<file path="config.mk">
export PLATFORM = ihp-sg13g2
export DESIGN_NAME = conv_post_stage_flat
export DESIGN_NICKNAME = d
export VERILOG_FILES = /design/src/rtl/conv_post_stage_if.sv /design/src/rtl/conv_post_stage.sv /design/src/flat_wrapper.sv
export SDC_FILE = /design/constraint.sdc
export NUM_CORES = 1
export LEC_CHECK = 0
export ABC_CLOCK_PERIOD_IN_PS = 8150
export CORE_MARGIN = 20
export CORE_UTILIZATION = 40
export DETAILED_ROUTE_END_ITERATION = 6
export DONT_BUFFER_PORTS = 1
export PLACE_DENSITY_LB_ADDON = 0.1
export RECOVER_POWER = 50
export SYNTH_ARGS = -nofsm -noshare
export SYNTH_HDL_FRONTEND = slang
export SYNTH_SLANG_ARGS = --single-unit
</file>
<file path="constraint.sdc">
create_clock -name i_clk -period 8.15 [get_ports i_clk]
set_clock_uncertainty 0.05 [all_clocks]
set_input_delay 0.4075 -clock i_clk [delete_from_list [all_inputs] [get_ports i_clk]]
set_output_delay 0.4075 -clock i_clk [all_outputs]
set_load 0.05 [all_outputs]
</file>
<file path="src/rtl/conv_post_stage_if.sv">
// conv_post_stage_if: sample stream, requantisation controls and status of the conv post-processing stage
interface conv_post_stage_if #(
  parameter int IN_W = 48,
  parameter int OUT_W = 16,
  parameter int SW = $clog2(IN_W)
);
  logic i_en;
  logic signed [IN_W-1:0] i_data;
  logic [1:0] i_mode;
  logic [SW-1:0] i_shift;
  logic i_sat_clr;
  logic o_en;
  logic signed [OUT_W-1:0] o_data;
  logic o_last;
  logic o_sat;
  modport master (output i_en, i_data, i_mode, i_shift, i_sat_clr, input o_en, o_data, o_last, o_sat);
  modport slave (input i_en, i_data, i_mode, i_shift, i_sat_clr, output o_en, o_data, o_last, o_sat);
endinterface

</file>
<file path="src/rtl/conv_post_stage.sv">
// conv_post_stage: activation, round/saturate requantisation and optional 2x2 max-pool after the PE
module conv_post_stage #(
  parameter int IN_W = 48,
  parameter int OUT_W = 16,
  parameter int OUT_SIZE = 3,
  parameter int POOL_EN = 0,
  parameter int LEAKY_SHIFT = 3
) (
  input logic i_clk,
  input logic i_rst_n,
  conv_post_stage_if.slave bus
);
  localparam int SW = $clog2(IN_W);
  localparam int CW = OUT_SIZE > 1 ? $clog2(OUT_SIZE) : 1;
  localparam int IW = OUT_SIZE / 2 > 1 ? $clog2(OUT_SIZE / 2) : 1;
  localparam int PL = OUT_SIZE > 1 ? 2 * (OUT_SIZE / 2) - 1 : 0;
  localparam logic [CW-1:0] CMAX = CW'(OUT_SIZE - 1);
  localparam logic [CW-1:0] PMAX = CW'(PL);
  localparam logic signed [IN_W:0] MAXV = {{(IN_W - OUT_W + 2){1'b0}}, {(OUT_W - 1){1'b1}}};
  localparam logic signed [IN_W:0] MINV = {{(IN_W - OUT_W + 2){1'b1}}, {(OUT_W - 1){1'b0}}};
  localparam logic signed [IN_W:0] ONE = 1;
  logic first, hi, lo;
  logic [1:0] mode_e, mode_q, mode_d;
  logic [SW-1:0] shift_e, shift_q, shift_d, s1_q, s1_d;
  logic [CW-1:0] col_q, col_d, row_q, row_d, c1_q, c1_d, r1_q, r1_d, c2_q, c2_d, r2_q, r2_d;
  logic signed [IN_W-1:0] sra, a1_q, a1_d;
  logic signed [IN_W:0] ext, rnd, y;
  logic signed [OUT_W-1:0] q, q2_q, q2_d, prev_q, prev_d, pmax, lbv, po_data_q, po_data_d;
  logic signed [OUT_W-1:0] lb_q [2**IW];
  logic signed [OUT_W-1:0] lb_d [2**IW];
  logic v1_q, v1_d, v2_q, v2_d, sat_q, sat_d, po_en_q, po_en_d, po_last_q, po_last_d;
  always_comb begin
    first = bus.i_en && col_q == '0 && row_q == '0;
    mode_e = first ? bus.i_mode : mode_q;
    shift_e = first ? bus.i_shift : shift_q;
    mode_d = mode_e;
    shift_d = shift_e;
    col_d = bus.i_en ? (col_q == CMAX ? '0 : col_q + CW'(1)) : col_q;
    row_d = bus.i_en && col_q == CMAX ? (row_q == CMAX ? '0 : row_q + CW'(1)) : row_q;
    sra = bus.i_data >>> LEAKY_SHIFT;
    v1_d = bus.i_en;
    a1_d = !bus.i_data[IN_W-1] || mode_e == 2'd0 ? bus.i_data : mode_e == 2'd2 ? sra : '0;
    s1_d = shift_e;
    c1_d = col_q;
    r1_d = row_q;
    // one extra bit keeps the rounding add from wrapping
    ext = {a1_q[IN_W-1], a1_q};
    rnd = s1_q == '0 ? '0 : ONE << (s1_q - SW'(1));
    y = (ext + rnd) >>> s1_q;
    hi = y > MAXV;
    lo = y < MINV;
    q = hi ? MAXV[OUT_W-1:0] : lo ? MINV[OUT_W-1:0] : y[OUT_W-1:0];
    v2_d = v1_q;
    q2_d = v1_q ? q : q2_q;
    c2_d = c1_q;
    r2_d = r1_q;
    sat_d = !bus.i_sat_clr && (sat_q || (v1_q && (hi || lo)));
    lbv = lb_q[IW'(c2_q >> 1)];
    pmax = q2_q > prev_q ? q2_q : prev_q;
    prev_d = v2_q && !c2_q[0] ? q2_q : prev_q;
    lb_d = lb_q;
    if (v2_q && c2_q[0] && !r2_q[0]) lb_d[IW'(c2_q >> 1)] = pmax;
    // odd trailing column/row of an odd-sized map never reaches an odd position
    po_en_d = v2_q && c2_q[0] && r2_q[0];
    po_data_d = po_en_d ? (lbv > pmax ? lbv : pmax) : po_data_q;
    po_last_d = po_en_d && c2_q == PMAX && r2_q == PMAX;
  end
  always_ff @(posedge i_clk or negedge i_rst_n)
    if (!i_rst_n) begin
      mode_q <= '0;
      shift_q <= '0;
      col_q <= '0;
      row_q <= '0;
      v1_q <= 1'b0;
      a1_q <= '0;
      s1_q <= '0;
      c1_q <= '0;
      r1_q <= '0;
      v2_q <= 1'b0;
      q2_q <= '0;
      c2_q <= '0;
      r2_q <= '0;
      sat_q <= 1'b0;
      prev_q <= '0;
      po_en_q <= 1'b0;
      po_data_q <= '0;
      po_last_q <= 1'b0;
    end else begin
      mode_q <= mode_d;
      shift_q <= shift_d;
      col_q <= col_d;
      row_q <= row_d;
      v1_q <= v1_d;
      a1_q <= a1_d;
      s1_q <= s1_d;
      c1_q <= c1_d;
      r1_q <= r1_d;
      v2_q <= v2_d;
      q2_q <= q2_d;
      c2_q <= c2_d;
      r2_q <= r2_d;
      sat_q <= sat_d;
      prev_q <= prev_d;
      po_en_q <= po_en_d;
      po_data_q <= po_data_d;
      po_last_q <= po_last_d;
    end
  always_ff @(posedge i_clk) lb_q <= lb_d;
  assign bus.o_en = POOL_EN != 0 ? po_en_q : v2_q;
  assign bus.o_data = POOL_EN != 0 ? po_data_q : q2_q;
  assign bus.o_last = POOL_EN != 0 ? po_last_q : v2_q && c2_q == CMAX && r2_q == CMAX;
  assign bus.o_sat = sat_q;
endmodule

</file>
<file path="src/flat_wrapper.sv">
// flat-port wrapper written by rule: the top's interface ports become plain ports
module conv_post_stage_flat 
#(
  parameter int IN_W = 48,
  parameter int OUT_W = 16,
  parameter int OUT_SIZE = 3,
  parameter int POOL_EN = 0,
  parameter int LEAKY_SHIFT = 3
)
  (i_clk, i_rst_n, bus_i_en, bus_i_data, bus_i_mode, bus_i_shift, bus_i_sat_clr, bus_o_en, bus_o_data, bus_o_last, bus_o_sat);
  conv_post_stage_if #(.IN_W(IN_W), .OUT_W(OUT_W)) bus_i ();
  input logic i_clk;
  input logic i_rst_n;
  input wire logic [$bits(bus_i.i_en)-1:0] bus_i_en;
  input wire logic [$bits(bus_i.i_data)-1:0] bus_i_data;
  input wire logic [$bits(bus_i.i_mode)-1:0] bus_i_mode;
  input wire logic [$bits(bus_i.i_shift)-1:0] bus_i_shift;
  input wire logic [$bits(bus_i.i_sat_clr)-1:0] bus_i_sat_clr;
  output wire logic [$bits(bus_i.o_en)-1:0] bus_o_en;
  output wire logic [$bits(bus_i.o_data)-1:0] bus_o_data;
  output wire logic [$bits(bus_i.o_last)-1:0] bus_o_last;
  output wire logic [$bits(bus_i.o_sat)-1:0] bus_o_sat;
  assign bus_i.i_en = bus_i_en;
  assign bus_i.i_data = bus_i_data;
  assign bus_i.i_mode = bus_i_mode;
  assign bus_i.i_shift = bus_i_shift;
  assign bus_i.i_sat_clr = bus_i_sat_clr;
  assign bus_o_en = bus_i.o_en;
  assign bus_o_data = bus_i.o_data;
  assign bus_o_last = bus_i.o_last;
  assign bus_o_sat = bus_i.o_sat;
  conv_post_stage #(.IN_W(IN_W), .OUT_W(OUT_W), .OUT_SIZE(OUT_SIZE), .POOL_EN(POOL_EN), .LEAKY_SHIFT(LEAKY_SHIFT)) u_core (.i_clk(i_clk), .i_rst_n(i_rst_n), .bus(bus_i));
endmodule
</file>
==> impl_metrics.json, run 1 <==
{
  "start_kind": "flip-flop",
  "crit_required_ns": 8.27,
  "die_x_um": 295.7,
  "power_per_cell_area_mw_per_mm2": 172.9,
  "cts.htree.levels": 4,
  "hold_slack_ns": 0.1007,
  "grt_pass1_wl_um": 122500,
  "arrival_ns": 5.42,
  "slowest_delay_ns": 0.62,
  "die-area_mm2": 0.08741,
  "hold_depth": 1,
  "r2r.worst_path.cells": 21,
  "synth_cell_type_count": 39,
  "clk_pin_slew_ns": 0.03,
  "portBuffers": 0,
  "syn_area_per_cell_um2": 11.77,
  "antenna_found_initial": 0,
  "yosys_register_bits": 87,
  "gp_congestion": 0.6000,
  "finalWorstSetupSlack_ns": 2.854,
  "power.total_w": 0.004372,
  "netlist.area_leader.share_pct": 16.31,
  "nFillCells": 4315,
  "synth_area_mm2": 0.02614,
  "final_nets": 2192,
  "synth_cells": 2221,
  "grt_overflow_total": 0,
  "synth_nets": 2281,
  "crit_type": "reg -> reg",
  "relSlewSlack_pct": 43.40,
  "insertedDiodeCount": 0,
  "critPathLaunch": "u_core.s1_q[0]",
  "hold_viol_final": 0,
  "final-max-slew-violation-count": 0,
  "grt_pass1_vias": 16060,
  "clockRootBuffer": "buf_8",
  "violations": "fanout limit",
  "tightest_slew_ns": 1.419,
  "ioPinCount": 79,
  "max_cap_violations": 0,
  "fin_crit_sh_pct": 64.98,
  "drive_gt1_share_pct": 2.992,
  "place_ws_ns": 3.106,
  "period_minus_slack_ns": 5.296,
  "yosysTopAreaCell": "dfrbpq_1",
  "initial_core_util_pct": 41.04,
  "yosysWarnings": 1,
  "critical_path.slowest_cell": "a221oi_1",
  "ir_drop_mv": 5.405,
  "drc": 0,
  "crit_path_cell_trace": "buf_1 > buf_1 > nand2_1 > buf_1 > nor3_1 > xnor2_1 > nor4_2 > nand2b_1 > buf_1 > a221oi_1 > a221oi_1 > nor2_1 > a21oi_1 > nand2b_1 > nand3_1 > or4_1 > a221oi_1 > nand4_1 > nand2_2 > buf_1 > a221oi_1",
  "drtPass1Iterations": 5,
  "routed_wl_um": 84640,
  "clk_latency_ns": 0.33,
  "ant_nets": 0,
  "critPathMostFrequentCell": "buf_1",
  "cts_resized": 0,
  "cts_sinks": 87,
  "hp-class": "in -> reg",
  "clock.fmax_mhz": 188.8,
  "numCtsBuffers": 17,
  "cts_tree": "built",
  "clk_path_buf_depth": 2,
  "nWellTaps": 0,
  "track_usage_pct": 12.33,
  "wl_per_cell_um": 39.57,
  "netlist_top_cells_area": "dfrbpq_1 16%, o21ai_1 5.9%, nor2_1 5.4%",
  "crit_path_max_fanout": 8,
  "die_h_um": 295.7,
  "vias": 16750,
  "outcome": "finished with violations",
  "detail_route.iter0.violations": 1510,
  "vias_per_cell": 7.829,
  "grt_max_degree": 88,
  "cellLeakagePower_nw": 2453,
  "synth.yosys.seq_area_share_pct": 16.31,
  "drv_fanout": 1,
  "areaGrowthSynthToFinish_pct": -3.269,
  "setup_tns_ns": 0,
  "core.rowCount": 66,
  "core_mm2": 0.06371,
  "rsz0062_at_grt": "false",
  "dp_hpwl_um": 70870,
  "timing.rr.start": "u_core.s1_q[0]",
  "hp-start": "bus_i_sat_clr",
  "endpoint_kind": "flip-flop",
  "finalSetupViolations": 0
}
worst max-delay path: cells and delay by family (launching register included):
kind / cells / cell delay (ns)
AO/OA/AOI/OAI: 5 / 1.32
XOR/XNOR: 1 / 0.31
buffers and inverters: 5 / 1.02
flip-flops: 1 / 0.32
AND/OR/NAND/NOR: 10 / 2.13
cell usage in the layout, fill, tap and decap left out:
cell type,count
buf_1,201
nor2_1,196
nand2_1,177
o21ai_1,170
a21oi_1,149
inv_1,128
a22oi_1,115
nor3_1,95
nand3_1,94
dfrbpq_1,87
a221oi_1,85
mux2_1,73
xnor2_1,64
and2_1,58
nand4_1,56
nand2b_1,53
nor4_1,48
a21o_1,44
or2_1,35
nand3b_1,25
nor2b_1,23
and4_1,21
and3_1,20
mux4_1,19
or3_1,16
buf_16,16
nor3_2,15
xor2_1,12
or4_1,10
nand2_2,9
nor4_2,9
nor2_2,6
a21oi_2,3
inv_2,2
nor2b_2,2
and4_2,1
buf_8,1
dlygate4sd3_1,1
worst paths after layout:
kind	end	slack, ns
worst max-delay path	u_core.bus.o_data[6]	2.85
worst min-delay path	u_core.bus.o_sat	0.10
worst max register to register	u_core.bus.o_data[6]	2.85
worst min register to register	u_core.r2_q[0]	0.14
max in group asynchronous	u_core.bus.o_data[4]	7.84
min in group asynchronous	u_core.r1_d[0]	0.14
power by group:
group / switching [W] / internal [W] / total, W
clock: 0.000156 / 0.000299 / 0.000457
combinational: 0.00196 / 0.000991 / 0.00295
sequential: 0.000176 / 0.000787 / 0.000963
layer usage:
layer / wire length, um / vias to the layer above / track usage, %
Metal3: 40290 / 975 / 21.21
Metal2: 36160 / 7965 / 27.55
Metal4: 7668 / 52 / 1.124
Metal5: 524 / - / 0.1205
Metal1: - / 7754 / -
flip-flops by register name, indices dropped and copies added, names as in the netlist:
register           cells
u_core.bus.o_en        1
u_core.bus.o_data     16
u_core.r1_q            2
u_core.r1_d            2
u_core.mode_q          2
u_core.c1_q            2
u_core.c2_q            2
u_core.v1_q            1
u_core.a1_q           48
u_core.r2_q            2
u_core.bus.o_sat       1
u_core.s1_q            6
u_core.c1_d            2
cells in the mapped netlist:
master	instances
o21ai_1	170
nand2_1	177
and2_1	58
and3_1	20
mux2_1	73
a22oi_1	115
nor4_2	9
buf_2	63
and4_1	21
inv_2	2
a21o_1	44
or4_1	10
nor2b_2	2
nor3_2	15
or2_1	35
a221oi_1	85
nor2b_1	23
xnor2_1	64
nor3_1	95
nand4_1	56
xor2_1	12
mux4_1	19
nor2_1	196
nor2_2	6
buf_8	23
nand2b_1	53
nand2_2	9
nor4_1	48
nand3b_1	25
a21oi_1	149
inv_1	119
dfrbpq_1	87
or3_1	16
a21oi_2	3
buf_16	2
and4_2	1
nand3_1	94
buf_4	43
buf_1	179
layout make-up:
cell class | count | area [um^2] | share of cell area, %
clock buffers | 17 | 749.3 | 2.963
repair buffers | 202 | 1475 | 5.833
flip-flops and latches | 87 | 4262 | 16.85
multi-input cells | 1703 | 18090 | 71.54
inverters | 121 | 662.3 | 2.619
clock inverters | 9 | 48.99 | 0.1937
cells by family after synthesis:
| group | count (synthesis) | synth area share [%] |
|---|---|---|
| buffers and inverters | 431 | 14.50 |
| XOR/XNOR | 76 | 4.220 |
| flip-flops | 87 | 16.31 |
| multiplexers | 92 | 7.837 |
| AO/OA/AOI/OAI | 566 | 22.87 |
| AND/OR/NAND/NOR | 969 | 34.27 |
per-stage QoR:
step                instances  area [um^2]  util, %
finish                   2139        25290    39.70
global route             2139        25290    39.70
CTS                      2138        25270    39.67
detailed placement       2112        24470    38.42
global placement         2112        24470    38.42
floorplan                2221        26140        -
repair_timing:
| item | 4_1_cts | 5_1_grt |
|---|---|---|
| hold buffers | 0 | 1 |
| setup buffers | 0 | 0 |
| endpoints found under the hold margin | 0 | 1 |
Power figures use the tool's default switching activity.
==> run 2: changes to the inputs <==
- ABC_CLOCK_PERIOD_IN_PS: 8150 -> 4600
- clock period: 8.15 -> 4.6 ns (I/O delays scaled with it)
==> run 2 against run 1 <==
- the run ends with hold timing, fanout limit unresolved
- fmax up 19%
- flip-flop and latch count did not move
- power rose by 85%
- first-iteration DRC count up 5.4%
- core utilization rose by 3.7 points
- sequential share of layout area decreased by 1.4 points
- non-clock buffer count is 194 higher
- final area rose by 9.2%
- clock power up 76%
- count of clock-buffer cells in the layout unchanged
- combinational power grew 88%
- die area did not move
==> impl_metrics.json, run 2 (same netlist as run 1, synthesis figures left out) <==
{
  "core.rowCount": 66,
  "drc": 0,
  "layout_commonest_cell": "buf_1",
  "p_comb_share_pct": 68.9,
  "hp-class": "in -> async",
  "top_register": "u_core.a1_q",
  "crit_path_cell_trace": "buf_1 > inv_1 > buf_2 > buf_2 > buf_1 > nor3_1 > nor2b_1 > o21ai_1 > and2_1 > and4_1 > nor4_1 > a221oi_1 > buf_2 > a221oi_1 > buf_1 > a21oi_1 > a221oi_1 > a21oi_1 > or4_1 > a21oi_1 > nand4_1 > nand2_2 > buf_2 > a221oi_1",
  "largest_reg_flops": 48,
  "r2r.worst_path.cells": 24,
  "cts_sinks": 87,
  "grt_overflow_total": 0,
  "ir_drop_mv": 7.055,
  "clockRootBuffer": "buf_8",
  "drive_gt1_share_pct": 5.015,
  "finalWorstSetupSlack_ns": 0.1634,
  "place_ws_ns": 0.08679,
  "die-area_mm2": 0.08741,
  "clk_path_buf_depth": 2,
  "final_cells": 2333,
  "setup_tns_ns": 0,
  "crit_type": "reg -> reg",
  "die_h_um": 295.7,
  "dp_cells": 2194,
  "cts.htree.levels": 4,
  "finalSetupViolations": 0,
  "hold_viol_final": 18,
  "areaGrowthSynthToFinish_pct": 5.635,
  "relSlewSlack_pct": 69.20,
  "endpoint_kind": "flip-flop",
  "start_kind": "flip-flop",
  "max_cap_violations": 0,
  "grt-busiest-layer": "Metal2",
  "post-route-util_pct": 43.35,
  "clk_pin_slew_ns": 0.03,
  "final-max-slew-violation-count": 0,
  "grtUsagemetal3_pct": 22.30,
  "multi_input_area_mm2": 0.01819,
  "grtUsagemetal2_pct": 28.54,
  "crit_path_max_fanout": 8,
  "vias_per_cell": 7.587,
  "core_mm2": 0.06371,
  "rrSetupSlack_ns": 0.16,
  "power_per_cell_area_mw_per_mm2": 292.3,
  "p_sw_share_pct": 51.62,
  "use_metal4_pct": 1.343,
  "detail_route.iter0.violations": 1591,
  "rsz0062_at_grt": "false",
  "cts_tree": "built",
  "final_nets": 2386,
  "wl_per_cell_um": 38.22,
  "grt_pass1_wl_um": 128400,
  "portBuffers": 0,
  "clk_latency_ns": 0.32,
  "nWellTaps": 0,
  "worst_r2r_endpoint": "u_core.bus.o_data[12]",
  "slowest_delay_ns": 0.34,
  "cellLeakagePower_nw": 2349,
  "insertedDiodeCount": 0,
  "ioPinCount": 79,
  "grt_pass1_vias": 17010,
  "regArea_mm2": 0.004262,
  "critical_path.slowest_cell": "a221oi_1",
  "seqPwrFrac_pct": 21.1,
  "routed_wl_um": 89170,
  "p_switching_w": 0.004167,
  "clock.fmax_mhz": 225.4,
  "track_usage_pct": 12.91,
  "hold_slack_ns": -0.02150,
  "antenna_found_initial": 0,
  "grt_max_degree": 73,
  "pwr-share-clk_pct": 10.0,
  "cp.buffers_inverters": 8,
  "outcome": "finished with violations",
  "gp_congestion": 0.5935,
  "arrival_ns": 4.58,
  "vias": 17700,
  "dp_hpwl_um": 73060,
  "crit_required_ns": 4.74,
  "p_int_w": 0.003903,
  "initial_core_util_pct": 41.04,
  "die_x_um": 295.7,
  "timing.rr.start": "u_core.s1_q[1]",
  "violations": "hold timing, fanout limit",
  "fin_crit_sh_pct": 96.45,
  "tightest_slew_ns": 0.7724,
  "drtPass1Iterations": 5,
  "critPathTopFamily": "buffers and inverters",
  "drv_fanout": 2,
  "ant_nets": 0,
  "final_cell_mix": "282 x buf_1, 191 x nor2_1, 175 x nand2_1",
  "numCtsBuffers": 17,
  "nFillCells": 4192,
  "period_minus_slack_ns": 4.437,
  "power.total_w": 0.008072
}
## run 2: cell count changes in the layout (fill, tap and decap cells not counted), moves of 3 or more
cell,delta
buf_4,+4
a21oi_1,-3
a21oi_2,+3
buf_2,+28
nand2b_2,+3
nand2b_1,-3
nor2_1,-5
buf_1,+81
dlygate4sd3_1,+80
nor2_2,+5
## run 2: timing repair
| action | CTS | global route |
|---|---|---|
| hold endpoints to repair | 69 | 4 |
| hold buffers | 71 | 10 |
| setup endpoints to repair | 0 | 16 |
| setup buffers | 0 | 30 |
| gates resized for setup | 0 | 21 |
## run 2: worst max-delay path by stage
stage,start,to,slack [ns],cells after the start
2_1_floorplan,u_core.s1_q[1],u_core.bus.o_data[13],1.35,25
3_3_place_gp,u_core.s1_q[2],u_core.bus.o_data[7],0.16,21
3_5_place_dp,u_core.s1_q[2],u_core.bus.o_data[6],0.09,20
4_1_cts,u_core.s1_q[2],u_core.bus.o_data[6],0.08,20
5_1_grt,u_core.s1_q[1],u_core.bus.o_data[8],0.001,24
6_report,u_core.s1_q[1],u_core.bus.o_data[12],0.16,24
## run 2: worst register-to-register path, stage by stage (launching register included)
cell and delay, ns:
dfrbpq_1 0.24, buf_1 0.18, inv_1 0.23, buf_2 0.18
buf_2 0.17, buf_1 0.20, nor3_1 0.22, nor2b_1 0.16
o21ai_1 0.16, and2_1 0.14, and4_1 0.09, nor4_1 0.19
a221oi_1 0.08, buf_2 0.12, a221oi_1 0.34, buf_1 0.19
a21oi_1 0.08, a221oi_1 0.23, a21oi_1 0.18, or4_1 0.23
a21oi_1 0.08, nand4_1 0.22, nand2_2 0.13, buf_2 0.15
a221oi_1 0.08
## run 2: power by group through the flow
stage               clock, W  combinational [W]  sequential, W
finish              0.000806            0.00556        0.00171
floorplan                  0            0.00398        0.00156
detailed placement         0            0.00520        0.00172
global placement           0            0.00521        0.00171
CTS                 0.000824            0.00531        0.00171
global route        0.000862            0.00596        0.00174
## run 2: through the flow
stage | area, um^2 | hold WS [ns]
after floorplan | 26140 | 0.1336
after detailed placement | 25130 | 0.1345
after global placement | 25130 | 0.1348
final | 27620 | -0.02150
after global routing | 27620 | 0.02168
after CTS | 27090 | 0.001842
## run 2: metal layers
| metal | wire length [um] | part of all wire, % |
|---|---|---|
| Metal2 | 38400 | 43 |
| Metal3 | 42860 | 48 |
| Metal4 | 7531 | 8.4 |
| Metal5 | 381 | 0.43 |
## run 2: final cells by class
| class | count | share of cell area (%) |
|---|---|---|
| clock buffer | 17 | 2.713 |
| clock inverter | 9 | 0.1774 |
| inverter | 121 | 2.398 |
| multi-input combinational | 1703 | 65.86 |
| sequential | 87 | 15.43 |
| timing repair buffer | 396 | 13.42 |
